--- src/rtl/icache_ctrl_if.sv ---
// Datapath and memory-side signals of the direct-mapped instruction cache.
// slave is the cache's view; master is the datapath plus memory model.
interface icache_ctrl_if;
  logic        imemREN;
  logic [31:0] imemaddr;
  logic        ihit;
  logic [31:0] imemload;
  logic        flush;
  logic        iREN;
  logic [31:0] iaddr;
  logic        iwait;
  logic [31:0] iload;

  modport slave (
    input  imemREN, imemaddr, flush, iwait, iload,
    output ihit, imemload, iREN, iaddr
  );

  modport master (
    output imemREN, imemaddr, flush, iwait, iload,
    input  ihit, imemload, iREN, iaddr
  );
endinterface

--- src/rtl/icache_ctrl.sv ---
// Direct-mapped instruction cache controller with one-word frames.
// Hits are combinational in IDLE; misses refill through a single FETCH state.
module icache_ctrl #(
  parameter int unsigned SETS = 16
) (
  input logic         CLK,
  input logic         RST,
  icache_ctrl_if.slave bus
);

  localparam int unsigned IdxW = $clog2(SETS);
  localparam int unsigned TagW = 30 - IdxW;

  typedef enum logic [0:0] {StIdle, StFetch} state_t;

  state_t            state_q, state_d;
  logic [31:0]       miss_addr_q, miss_addr_d;
  logic [SETS-1:0]   valid_q;
  logic [TagW-1:0]   tag_q  [SETS];
  logic [31:0]       data_q [SETS];

  logic [IdxW-1:0]   req_idx, miss_idx;
  logic [TagW-1:0]   req_tag, miss_tag;
  logic              fill, flush_now;
  logic              ihit, iren;
  logic [31:0]       imemload, iaddr;

  assign req_idx  = bus.imemaddr[IdxW+1:2];
  assign req_tag  = bus.imemaddr[31:IdxW+2];
  assign miss_idx = miss_addr_q[IdxW+1:2];
  assign miss_tag = miss_addr_q[31:IdxW+2];

  always_comb begin
    state_d     = state_q;
    miss_addr_d = miss_addr_q;
    ihit        = 1'b0;
    imemload    = '0;
    iren        = 1'b0;
    iaddr       = bus.imemaddr;
    fill        = 1'b0;
    flush_now   = 1'b0;
    unique case (state_q)
      StIdle: begin
        // A flush cycle neither hits nor starts a refill.
        if (bus.flush) begin
          flush_now = 1'b1;
        end else if (bus.imemREN) begin
          if (valid_q[req_idx] && (tag_q[req_idx] == req_tag)) begin
            ihit     = 1'b1;
            imemload = data_q[req_idx];
          end else begin
            miss_addr_d = bus.imemaddr;
            state_d     = StFetch;
          end
        end
      end
      StFetch: begin
        iren  = 1'b1;
        iaddr = miss_addr_q;
        if (!bus.iwait) begin
          fill    = 1'b1;
          state_d = StIdle;
        end
      end
      default: state_d = StIdle;
    endcase
  end

  always_ff @(posedge CLK or posedge RST) begin
    if (RST) begin
      state_q     <= StIdle;
      miss_addr_q <= '0;
      valid_q     <= '0;
    end else begin
      state_q     <= state_d;
      miss_addr_q <= miss_addr_d;
      if (flush_now) begin
        valid_q <= '0;
      end else if (fill) begin
        valid_q[miss_idx] <= 1'b1;
      end
    end
  end

  // Tag and data storage carry no reset; valid_q gates every use of them.
  always_ff @(posedge CLK) begin
    if (fill) begin
      tag_q[miss_idx]  <= miss_tag;
      data_q[miss_idx] <= bus.iload;
    end
  end

  assign bus.ihit     = ihit;
  assign bus.imemload = imemload;
  assign bus.iREN     = iren;
  assign bus.iaddr    = iaddr;

endmodule
--- src/flat_wrapper.sv ---
// flat-port wrapper written by rule: the top's interface ports become plain ports
module icache_ctrl_flat 
#(
  parameter int unsigned SETS = 16
)
  (CLK, RST, bus_imemREN, bus_imemaddr, bus_flush, bus_iwait, bus_iload, bus_ihit, bus_imemload, bus_iREN, bus_iaddr);
  icache_ctrl_if bus_i ();
  input logic CLK;
  input logic RST;
  input wire logic [$bits(bus_i.imemREN)-1:0] bus_imemREN;
  input wire logic [$bits(bus_i.imemaddr)-1:0] bus_imemaddr;
  input wire logic [$bits(bus_i.flush)-1:0] bus_flush;
  input wire logic [$bits(bus_i.iwait)-1:0] bus_iwait;
  input wire logic [$bits(bus_i.iload)-1:0] bus_iload;
  output wire logic [$bits(bus_i.ihit)-1:0] bus_ihit;
  output wire logic [$bits(bus_i.imemload)-1:0] bus_imemload;
  output wire logic [$bits(bus_i.iREN)-1:0] bus_iREN;
  output wire logic [$bits(bus_i.iaddr)-1:0] bus_iaddr;
  assign bus_i.imemREN = bus_imemREN;
  assign bus_i.imemaddr = bus_imemaddr;
  assign bus_i.flush = bus_flush;
  assign bus_i.iwait = bus_iwait;
  assign bus_i.iload = bus_iload;
  assign bus_ihit = bus_i.ihit;
  assign bus_imemload = bus_i.imemload;
  assign bus_iREN = bus_i.iREN;
  assign bus_iaddr = bus_i.iaddr;
  icache_ctrl #(.SETS(SETS)) u_core (.CLK(CLK), .RST(RST), .bus(bus_i));
endmodule
--- config.mk ---
export PLATFORM = asap7
export DESIGN_NAME = icache_ctrl_flat
export DESIGN_NICKNAME = d
export VERILOG_FILES = /design/src/rtl/icache_ctrl_if.sv /design/src/rtl/icache_ctrl.sv /design/src/flat_wrapper.sv
export SDC_FILE = /design/constraint.sdc
export NUM_CORES = 1
export LEC_CHECK = 0
export BUFFER_PORTS_ARGS = -buffer_cell BUFx2_ASAP7_75t_R
export CAP_MARGIN = 20
export CORE_MARGIN = 1
export CORE_UTILIZATION = 40
export CORNER = WC
export DETAILED_ROUTE_END_ITERATION = 6
export PLACE_DENSITY_LB_ADDON = 0.05
export SLEW_MARGIN = 5
export SYNTH_ARGS = -nofsm -noshare
export SYNTH_HDL_FRONTEND = slang
export SYNTH_SLANG_ARGS = --single-unit
--- constraint.sdc ---
# times in ps, capacitances in fF
create_clock -name CLK -period 3230 [get_ports CLK]
set_input_delay 969 -clock CLK [delete_from_list [all_inputs] [get_ports CLK]]
set_output_delay 969 -clock CLK [all_outputs]
set_load 1 [all_outputs]
# Word level (Yosys, flattened, before mapping)
# Memory sizes are Yosys's and may differ from the RTL's.
# Cells that the tools add are included.
# W data, S select, Z words.
# totals
n_memories	2
output_inout_bits	66
inputBits	69
word_cells	44
ram_bits	928
reg_bits	49
# memory_table
name	words	width	rd	rd_ports_with_merged_regs	wr	line_no	source
u_core.data_q	16	32	1	0	1	icache_ctrl.sv:20	logic [31:0] data_q [SETS];
u_core.tag_q	16	26	1	0	1	icache_ctrl.sv:19	logic [TagW-1:0] tag_q [SETS];
# classes
n_bitwise	4
reduce_logical	4
n_eq_ne	1
muxes	27
magnitude_cmp	3
# op_table
cell	n
$mux W32	5
$mux W16	2
$eq A26 B26 Y1	1
$mux W1	17
$or A16 B16 Y16	1
$lt A4 B5 Y1 const B	2
$bmux W1 S4	1
$demux W1 S4	1
$ge A4 B1 Y1 const B	1
$reduce_and A4 Y1	1
$not A1 Y1	3
$logic_and A1 B1 Y1	2
$pmux W1 S2	1
$reduce_bool A2 Y1	1

# Longest topological paths before layout
# Gate-level depths: netlist (run 1).
# logic_depth
word_depth	7
ltp_mapped	15
depth_no_buf	9

# Least setup slack after synthesis (run 1)
# No wires, ideal clock.
# synth_path
path_type	input port to output port
start	input bus_imemaddr[2]
end	output bus_imemload[15]
path_stages	14
slack_ps	707.9
t_arrival_ps	1553.1
required_time_ps	2261.0
cell_sequence	BUFx6f -> BUFx6f -> BUFx4f -> BUFx2 -> OA211x2 -> OA33x2 -> NAND2x1 -> XNOR2x2 -> NOR2x1 -> AND4x1 -> AND5x1 -> BUFx2 -> OA211x2 -> BUFx2
# synth_via
elab_chain_cells	7
elab_cells_between_ends	10
cone_classes	eq/ne (1); mux (6); reduce/logical (1); memory (2)
# synth_lines
element	line_no	source
start, declared	flat_wrapper.sv:11	input wire logic [$bits(bus_i.imemaddr)-1:0] bus_imemaddr;
$mem_v2 Z16 W26 / $bmux W1 S4 (equally long branches)	-	
$eq A26 B26 Y1 / $mux W1 (equally long branches)	icache_ctrl.sv:48	if (valid_q[req_idx] && (tag_q[req_idx] == req_tag)) begin
$logic_and A1 B1 Y1	icache_ctrl.sv:48	
$mux W32 *	icache_ctrl.sv:48	
$mux W32 *	icache_ctrl.sv:47	end else if (bus.imemREN) begin
$mux W32 *	icache_ctrl.sv:45	if (bus.flush) begin
$mux W32 *	icache_ctrl.sv:42	unique case (state_q)
end, declared	flat_wrapper.sv:16	output wire logic [$bits(bus_i.imemload)-1:0] bus_imemload;
# Mark *: on every way between the ends. The rest lies on a longest branch, timed or not. The select of a mux whose other input is x is not followed.

# Worst setup path in the final report (run 1)
# layout_path
start	input bus_imemaddr[3]
end	output bus_imemload[1]
# Same word-level chain as after synthesis.

==> results of run 1 <==
final timing paths:
check	slack, ps	start	cells after the start	end
min	83	u_core.valid_q[12]$_DFFE_PP0P_	1	u_core.valid_q[12]$_DFFE_PP0P_
min reg2reg	83	u_core.valid_q[12]$_DFFE_PP0P_	1	u_core.valid_q[12]$_DFFE_PP0P_
max reg2reg	2229	u_core.state_q$_DFF_PP0_	10	u_core.tag_q[0][24]$_DFFE_PP_
min in group asynchronous	830	RST	2	u_core.miss_addr_q[25]$_DFFE_PP0P_
max	350	bus_imemaddr[3]	12	bus_imemload[1]
max in group asynchronous	2201	RST	3	u_core.valid_q[3]$_DFFE_PP0P_
metal layers:
metal  GRT usage [%]  up-vias  share of wire, %  routed length, um
M1                 -    17900                 -                  -
M2              28.1    28200                41               8060
M3              26.5     2068                52              10200
M4              1.57      232               5.6               1110
M5              1.58        0               1.8                349
M6                 0        0                 0                  0
M7                 0        -                 0                  0
power by group through the flow:
stage,combinational [mW],clock [mW],sequential [mW]
final,0.323,0.223,0.537
after global routing,0.339,0.234,0.543
after CTS,0.322,0.226,0.538
after detailed placement,0.320,0,0.548
after global placement,0.320,0,0.548
after floorplan,0.292,0,0.541
cells in the final DEF, fill, tap and decap left out, drive strengths merged, types with 23 or more instances in the layout:
cell type	count
INV	434
AO21	838
OR2	35
NAND2	756
DFFHQN	928
BUF	323
DFFASRHQN	49
OA211	437
OR5	34
AND2	162
AO22	27
AND3	209
NOR2	330
TIEHI	49
OAI21	23
OA21	477
OR3	103
per-stage QoR:
stage | std cells | worst slack, ps
after floorplan | 5553 | 708
after global placement | 5587 | 401
after detailed placement | 5587 | 395
after CTS | 5693 | 393
after global routing | 5694 | 339
final | 5694 | 350
worst max-delay path: stages:
cell	delay (ps)
BUFx6f	59
INVx4	118
AND2x2	135
OA211x2	106
OR4x1	76
NAND3x1	37
AND4x1	50
AND4x1	45
AND5x1	58
BUFx2	93
OA211x2	63
BUFx2	31
cell families after synthesis:
family                 Yosys count  synth area share [%]
other                            1               0.00637
AO/OA/AOI/OAI                 1855                  27.2
AND/OR/NAND/NOR               1667                  21.6
flip-flops                     977                  42.1
XOR/XNOR                         4                0.0935
buffers and inverters         1001                  8.98
synthesized netlist by cell type, drive strengths merged, types with 2 or more instances:
| cell type | instances |
|---|---|
| OA33 | 18 |
| OAI21 | 23 |
| NOR2 | 330 |
| AND3 | 209 |
| OR2 | 35 |
| NAND2 | 756 |
| OA211 | 437 |
| AND4 | 11 |
| AO22 | 27 |
| OA21 | 477 |
| DFFHQN | 928 |
| AO32 | 3 |
| NAND3 | 8 |
| AO33 | 8 |
| AO21 | 838 |
| OR5 | 34 |
| AOI211 | 2 |
| NOR3 | 7 |
| BUF | 574 |
| AOI21 | 10 |
| AND2 | 162 |
| OR4 | 11 |
| OR3 | 103 |
| INV | 427 |
| DFFASRHQN | 49 |
| AOI22 | 10 |
| XNOR2 | 3 |
area by class of cell:
type | count | share of cell area [%]
clock inverter | 9 | 0.187
timing repair buffer | 226 | 2.74
tap | 383 | 1.59
clock buffer | 97 | 3.33
inverter | 427 | 2.71
multi-input combinational | 3526 | 47.9
tie | 49 | 0.306
sequential | 977 | 41.3
sequential cells by signal, summed over array words and instances, names as in the netlist:
register,cells
u_core.data_q,512
u_core.state_q,1
u_core.tag_q,416
u_core.valid_q,16
u_core.miss_addr_q,32
==> results by group, run 1 <==
Clock tree
  • Num CTS Buffers: 58
  • Clk slew on worst S/H paths: 24 ps
  • CTS tree: built
  • Post-CTS Resized: 0
  • Worst skew pair latency: 165 ps
  • Clock sink count: 977
  • Post-CTS setup buffer count: 0
  • Cts hold-fix bufs: 0
  • H-tree depth: 2
  • Max Root-Sink Buffers: 3
  • Root Driver: BUFx8

Logic synthesis
  • Count of cell types in the netlist: 36
  • Primary FF master, synth: DFFHQNx1
  • Post-synth top area cell: DFFHQNx1
  • Post-synthesis sequential element count: 977
  • Top cell type's share of synthesized area: 39.4%
  • YS warnings: 1
  • Mapped Area: 686 um2
  • Seq/Total Area, Yosys: 42.1%
  • Leading cell types by total area after synthesis: DFFHQNx1 (39%), AO21x1 (11%), NAND2x1 (9.6%), OA211x2 (7.4%), OA21x2 (7.1%)
  • Post-Syn Instances: 5505
  • Avg Cell Area, Syn: 0.125 um2
  • Post-synthesis async set-or-reset flop share: 5.02%

Power and ir drop
  • Pleak: 8120 nW
  • Clock power share: 20.6%
  • P_int: 0.774 mW
  • Comb power frac: 29.8%
  • Sw Share: 27.8%
  • PwrDens: 1550 nW/um2
  • Switching pwr: 0.301 mW
  • Overall Power: 1.08 mW
  • Seq pwr share: 49.6%
  • Max IR drop VDD: 543 uV

Placed design
  • Cell Area, Placed: 676 um2
  • Port Buffers: 134
  • Final Wtd Congestion: 0.563
  • HPWL after DPL: 11.7 mm

Setup path
  • Worst EP arrival: 1911 ps
  • Critical Path Source Type: input port
  • Worst setup EP type: primary output
  • Crit-path max FO: 63
  • CP Class: in -> out
  • Data required, critical path: 2261 ps

Layout
  • Area grow syn2layout: 2.11%
  • Final Util: 41.0%
  • Nets: 5334
  • Area of the multi-input gates: 336 um2
  • Share of cells above drive strength 1: 27.8%
  • Register area: 289 um2
  • Number of fill cells: 8595
  • Antenna Cells: 0
  • Final instance area: 701 um2

Drt
  • Post-route DRC: 0
  • Vias: 48.4k
  • Routed Antenna Nets: 0
  • DRC marker count from the first detailed-route iteration: 1259
  • DR pass1 iterations: 5
  • Vias/cell: 8.50
  • DR WL/cell: 3.46 um
  • WL final: 19.7 mm

Die
  • Die area: 1890 um2
  • Num rows: 153
  • Ports: 135
  • Die height: 43.4 um
  • Die width: 43.4 um
  • Initial Util: 40.2%
  • Core box area: 1710 um2

Timing
  • Final Hold Viols: 0
  • RSZ-0062 raised after global routing: false
  • Slew margin rel.: 16.3%
  • Slew @ Worst Pin: 268 ps
  • FMAX: 347 MHz
  • Period Utilization, post-route: 89.2%
  • # setup viols final: 0
  • TNS Setup: 0 ps
  • Final Max Tran Viols: 0
  • Final min period: 2880 ps
  • Fin Clk Skew: 21.6 ps
  • Hold Slack: 82.6 ps

Run
  • Max-Cap Viols: 0

Global routing
  • GRT overflow: 0
  • Largest net degree at the start of global routing: 94
  • First-pass GRT wire length: 27.5 mm
  • GRT Overall Usage: 12.0%
  • Vias in the first global route: 40.9k

Min path
  • HP Class: reg -> reg

Outcome
  • Outcome: finished clean
(Power assumes the default switching activity.)
==> run 2: changes to the inputs <==
CELL_PAD_IN_SITES_DETAIL_PLACEMENT = 0   (was not set)
CELL_PAD_IN_SITES_GLOBAL_PLACEMENT = 1   (was not set)
==> run 2 against run 1 <==
Against the previous run: global-route usage up 0.23 points; clock power rose by 5%; combinational power hardly changed; largest power group unchanged; wire length grew 1.6%; utilization is 0.081 points higher; critical path depth rose by 2.
==> results by group, run 2 (synthesis results as in run 1) <==
Timing
  • Final Hold Viols: 0
  • Slew margin rel.: 0.943%
  • Final Max Tran Viols: 0
  • FMAX: 344 MHz
  • # setup viols final: 0
  • Setup ws final: 322 ps
  • Slew @ Worst Pin: 317 ps
  • Fin Clk Skew: 19.4 ps
  • TNS Setup: 0 ps
  • RSZ-0062 raised after global routing: false
  • Final min period: 2908 ps
  • Hold Slack: 83.3 ps
  • Period Utilization, post-route: 90.0%

Die
  • Num rows: 153
  • Core box area: 1710 um2
  • Initial Util: 40.2%
  • Die area: 1890 um2
  • Ports: 135
  • Die height: 43.4 um
  • Die width: 43.4 um

Drt
  • Routed wl M4: 1.13 mm
  • WL final: 20.0 mm
  • Post-route DRC: 0
  • M3 WL: 10.1 mm
  • Vias/cell: 8.51
  • Vias: 48.5k
  • DR pass1 iterations: 4
  • DR WL/cell: 3.52 um
  • M2 WL: 8.40 mm
  • DRC marker count from the first detailed-route iteration: 1118
  • Routed Antenna Nets: 0

Global routing
  • GRT overflow: 0
  • Vias in the first global route: 41.1k
  • GRT Overall Usage: 12.2%
  • First-pass GRT wire length: 27.9 mm
  • Largest net degree at the start of global routing: 100

Placed design
  • Port Buffers: 134
  • Placement Setup Slack: 368 ps
  • Final Wtd Congestion: 0.565
  • Inst Count DP: 5590
  • HPWL after DPL: 11.8 mm

Run
  • Max-Cap Viols: 0

Min path
  • Hold depth: 1
  • HP Class: reg -> reg

Power and ir drop
  • Max IR drop VDD: 568 uV
  • Pleak: 8150 nW
  • Overall Power: 1.09 mW
  • PwrDens: 1560 nW/um2

Clock tree
  • H-tree depth: 2
  • Num CTS Buffers: 59
  • Clk slew on worst S/H paths: 23 ps
  • Post-CTS Resized: 0
  • Clock sink count: 977
  • Root Driver: BUFx8
  • CTS tree: built
  • Max Root-Sink Buffers: 3
  • Worst skew pair latency: 162 ps
  • Post-CTS setup buffer count: 0
  • Cts hold-fix bufs: 0

Layout
  • Area grow syn2layout: 2.32%
  • Top flop regs: u_core.data_q: 512 flops, u_core.tag_q: 416 flops, u_core.miss_addr_q: 32 flops
  • Number of fill cells: 8554
  • Post-Layout Cell Count: 5701
  • Share of cells above drive strength 1: 27.9%
  • Top reg by flops: u_core.data_q
  • Commonest cells after routing, fill and taps aside: DFFHQNx1 (928), AO21x1 (838), NAND2x1 (756), OA21x2 (477), OA211x2 (437)
  • Most common cell after layout, fill and taps aside: DFFHQNx1
  • Antenna Cells: 0
  • Number of flip-flops in the largest register: 512
  • Nets: 5337

Setup path
  • CP Class: in -> out
  • Critical Path Source Type: input port
  • Crit-path max FO: 86
  • Reg2Reg Depth: 8
  • Worst EP arrival: 1939 ps
  • Worst setup EP type: primary output
  • Data required, critical path: 2261 ps

Outcome
  • Outcome: finished clean
-- run 2: report_power, final --
| part | switching [mW] | internal, mW |
|---|---|---|
| registers | 0.0629 | 0.471 |
| logic | 0.134 | 0.184 |
| clock network | 0.106 | 0.128 |
| total | 0.302 | 0.783 |
-- run 2: stage by stage --
step                      instance area, um2  util, %
after global routing                     702     41.1
final                                    702     41.1
after detailed placement                 676     39.6
after floorplan                          688        -
after global placement                   676     39.6
after CTS                                702     41.1
-- run 2: layout make-up --
| cell class | count | area (um2) | area share, % |
|---|---|---|---|
| multi-input cells | 3526 | 336 | 47.8 |
| flip-flops and latches | 977 | 289 | 41.2 |
| clock buffers | 96 | 24.7 | 3.52 |
| repair buffers | 228 | 19.1 | 2.72 |
| inverters | 427 | 19.0 | 2.70 |
| well taps | 383 | 11.2 | 1.59 |
| tie cells | 49 | 2.14 | 0.305 |
| clock inverters | 15 | 1.49 | 0.212 |
-- run 2: path summary, 6_finish.rpt --
check / endpoint / start / slack (ps)
min reg2reg: u_core.valid_q[14]$_DFFE_PP0P_ / u_core.valid_q[14]$_DFFE_PP0P_ / 83
min in group asynchronous: u_core.miss_addr_q[23]$_DFFE_PP0P_ / RST / 838
max: bus_imemload[5] / bus_imemaddr[2] / 322
max reg2reg: u_core.tag_q[8][17]$_DFFE_PP_ / u_core.state_q$_DFF_PP0_ / 2293
max in group asynchronous: u_core.valid_q[7]$_DFFE_PP0P_ / RST / 2218
min: u_core.valid_q[14]$_DFFE_PP0P_ / u_core.valid_q[14]$_DFFE_PP0P_ / 83
-- run 2: per-layer routing --
| metal | vias up | global-route usage [%] |
|---|---|---|
| M3 | 2024 | 26.2 |
| M7 | - | 0 |
| M5 | 2 | 1.70 |
| M6 | 0 | 0 |
| M1 | 17900 | - |
| M4 | 249 | 1.71 |
| M2 | 28300 | 29.5 |
-- run 2: critical path, cell delays in order --
cell	delay [ps]
BUFx8	56
BUFx6f	84
BUFx5	147
NAND2x1	28
OA211x2	59
OA33x2	59
NAND2x1	47
NOR2x1	38
NOR3x1	24
AND4x1	49
AND5x1	58
BUFx2	89
OA211x2	66
BUFx2	32
==> run 3: changes to the inputs <==
ABC_AREA = 1   (was not set)
==> run 3 against run 2 <==
Against the previous run: sequential share of layout area decreased by 0.95 points; combinational power about the same; non-clock buffer count decreased by 4; clock skew increased by 4.1 ps; design area increased by 2.4%; first-iteration DRC count decreased by 18%; critical endpoint is now bus_imemload[8]; largest power group unchanged.
==> results by group, run 3 <==
Die
  • Core box area: 1730 um2
  • Die area: 1910 um2
  • Die width: 43.7 um
  • Num rows: 154
  • Ports: 135
  • Die height: 43.7 um
  • Initial Util: 40.2%

Global routing
  • Largest net degree at the start of global routing: 110
  • Vias in the first global route: 40.5k
  • GRT Overall Usage: 11.2%
  • Routing usage on M2: 27.0%
  • First-pass GRT wire length: 26.2 mm
  • Gr busiest metal: M2
  • M4 Track Usage GR: 1.26%
  • M3 Use GR: 24.3%
  • GRT overflow: 0

Clock tree
  • Post-CTS setup buffer count: 0
  • Num CTS Buffers: 59
  • CTS tree: built
  • Post-CTS Resized: 0
  • Clk slew on worst S/H paths: 24 ps
  • Clock sink count: 977
  • Root Driver: BUFx8
  • Cts hold-fix bufs: 0
  • H-tree depth: 2
  • Worst skew pair latency: 166 ps
  • Max Root-Sink Buffers: 3

Power and ir drop
  • Max IR drop VDD: 583 uV
  • Overall Power: 1.14 mW
  • Comb power frac: 28.2%
  • Switching pwr: 0.329 mW
  • PwrDens: 1590 nW/um2
  • Sw Share: 28.8%
  • Pleak: 7460 nW
  • P_int: 0.806 mW
  • Seq pwr share: 50.9%
  • Clock power share: 20.9%

Placed design
  • Cell Area, Placed: 692 um2
  • HPWL after DPL: 10.8 mm
  • Final Wtd Congestion: 0.551
  • Placement Setup Slack: 315 ps
  • Port Buffers: 134

Setup path
  • Critical Path Source Type: input port
  • Data required, critical path: 2261 ps
  • Worst EP arrival: 1955 ps
  • Worst setup EP type: primary output
  • Crit-path max FO: 52
  • CP Class: in -> out

Logic synthesis
  • Post-synth top area cell: DFFHQNx1
  • Post-synthesis async set-or-reset flop share: 5.02%
  • Post-synthesis sequential element count: 977
  • Seq/Total Area, Yosys: 41.5%
  • Avg Cell Area, Syn: 0.127 um2
  • Post-Syn Instances: 5501
  • Most frequent cells after synthesis: AO21x1 (1504), NOR2x1 (1078), DFFHQNx1 (928)
  • Leading cell types by total area after synthesis: DFFHQNx1 (39%), AO21x1 (19%), NOR2x1 (14%), AOI21x1 (6.3%), BUFx2 (4.1%)
  • Mapped Area: 697 um2
  • Primary FF master, synth: DFFHQNx1
  • Most frequent cell after synthesis: AO21x1
  • Count of cell types in the netlist: 34
  • YS warnings: 1
  • Top cell type's share of synthesized area: 38.8%

Outcome
  • Outcome: finished clean

Drt
  • DR WL/cell: 3.18 um
  • Routed Antenna Nets: 0
  • Vias: 46.2k
  • Post-route DRC: 0
  • DRC marker count from the first detailed-route iteration: 921
  • Vias/cell: 7.97
  • DR pass1 iterations: 5
  • WL final: 18.4 mm

Layout
  • Share of cells above drive strength 1: 10.0%
  • Antenna Cells: 0
  • Final instance area: 719 um2
  • Most common cell after layout, fill and taps aside: AO21x1
  • Commonest cells after routing, fill and taps aside: AO21x1 (1504), NOR2x1 (1078), DFFHQNx1 (928), AOI21x1 (376), NAND2x1 (319)
  • Top flop regs: u_core.data_q: 512 flops, u_core.tag_q: 416 flops, u_core.miss_addr_q: 32 flops
  • Number of flip-flops in the largest register: 512
  • Nets: 5425
  • Top reg by flops: u_core.data_q
  • Area grow syn2layout: 3.12%

Timing
  • TNS Setup: 0 ps
  • RSZ-0062 raised after global routing: false
  • Slew margin rel.: 11.5%
  • Slew @ Worst Pin: 283 ps
  • Hold Slack: 104 ps
  • FMAX: 342 MHz
  • Setup ws final: 306 ps
  • Fin Clk Skew: 23.5 ps
  • Final min period: 2924 ps
  • Final Max Tran Viols: 0
  • Final Hold Viols: 0
  • Period Utilization, post-route: 90.5%
  • # setup viols final: 0

Min path
  • HP Class: reg -> reg

Run
  • Max-Cap Viols: 0
run 3: changes by cell type in the layout (fill, tap and decap cells not counted), sizes merged, moves of 27 or more:
cell,delta
OR3,-100
OA211,-437
NAND2,-417
AO22,-27
AOI21,+366
NOR2,+777
OR5,-34
AND2,-62
AO32,+29
OA21,-446
AO21,+666
AND3,-174
OAI21,+166
INV,-183
run 3: per-layer routing:
metal | wire (um) | vias up
M4 | 800 | 190
M7 | 0 | -
M6 | 0 | 0
M2 | 7890 | 26700
M5 | 392 | 0
M1 | - | 17800
M3 | 9330 | 1474
run 3: layout make-up:
class	count	area, um2
flip-flops and latches	977	289
tie cells	49	2.14
fillers	8690	1010
repair buffers	224	19.5
clock inverters	10	1.40
inverters	252	12.1
well taps	386	11.3
multi-input cells	3793	357
clock buffers	102	25.9
run 3: path summary, 6_finish.rpt:
kind / startpoint / endpoint / slack, ps / cells after the start
max in group asynchronous: RST / u_core.miss_addr_q[25]$_DFFE_PP0P_ / 2185 / 3
min in group asynchronous: RST / u_core.miss_addr_q[20]$_DFFE_PP0P_ / 847 / 2
min: u_core.valid_q[14]$_DFFE_PP0P_ / u_core.valid_q[14]$_DFFE_PP0P_ / 104 / 2
max: bus_imemaddr[3] / bus_imemload[8] / 306 / 18
min reg2reg: u_core.valid_q[14]$_DFFE_PP0P_ / u_core.valid_q[14]$_DFFE_PP0P_ / 104 / 2
max reg2reg: u_core.state_q$_DFF_PP0_ / u_core.tag_q[0][24]$_DFFE_PP_ / 2192 / 10
run 3: power by group through the flow:
stage          Sequential, mW  Combinational [mW]  Clock (mW)
6_report                0.581               0.322       0.239
3_5_place_dp            0.591               0.321           0
4_1_cts                 0.582               0.323       0.243
3_3_place_gp            0.591               0.320           0
2_1_floorplan           0.582               0.296           0
5_1_grt                 0.589               0.340       0.252
run 3: cell families after synthesis:
group	after synthesis	synth area share, %
other	1	0.00627
flip-flops	977	41.5
AND/OR/NAND/NOR	1650	21.7
XOR/XNOR	4	0.0920
AO/OA/AOI/OAI	2139	29.5
buffers and inverters	730	7.24
run 3: critical path, cell delays in order:
cell	delay [ps]
BUFx8	68
BUFx5	129
BUFx5	125
AOI21x1	43
OAI21x1	21
AOI21x1	26
NAND2x1	39
NAND3x1	20
NAND2x1	39
NOR2x1	30
NAND2x1	25
NOR2x1	19
NAND2x1	24
INVx1	28
NAND3x2	95
BUFx6f	105
NOR2x2	30
BUFx2	37
run 3: stage by stage:
step / cells / utilization [%]
2_1_floorplan: 5549 / -
3_3_place_gp: 5681 / 39.9
3_5_place_dp: 5681 / 39.9
4_1_cts: 5793 / 41.5
5_1_grt: 5793 / 41.5
6_report: 5793 / 41.5
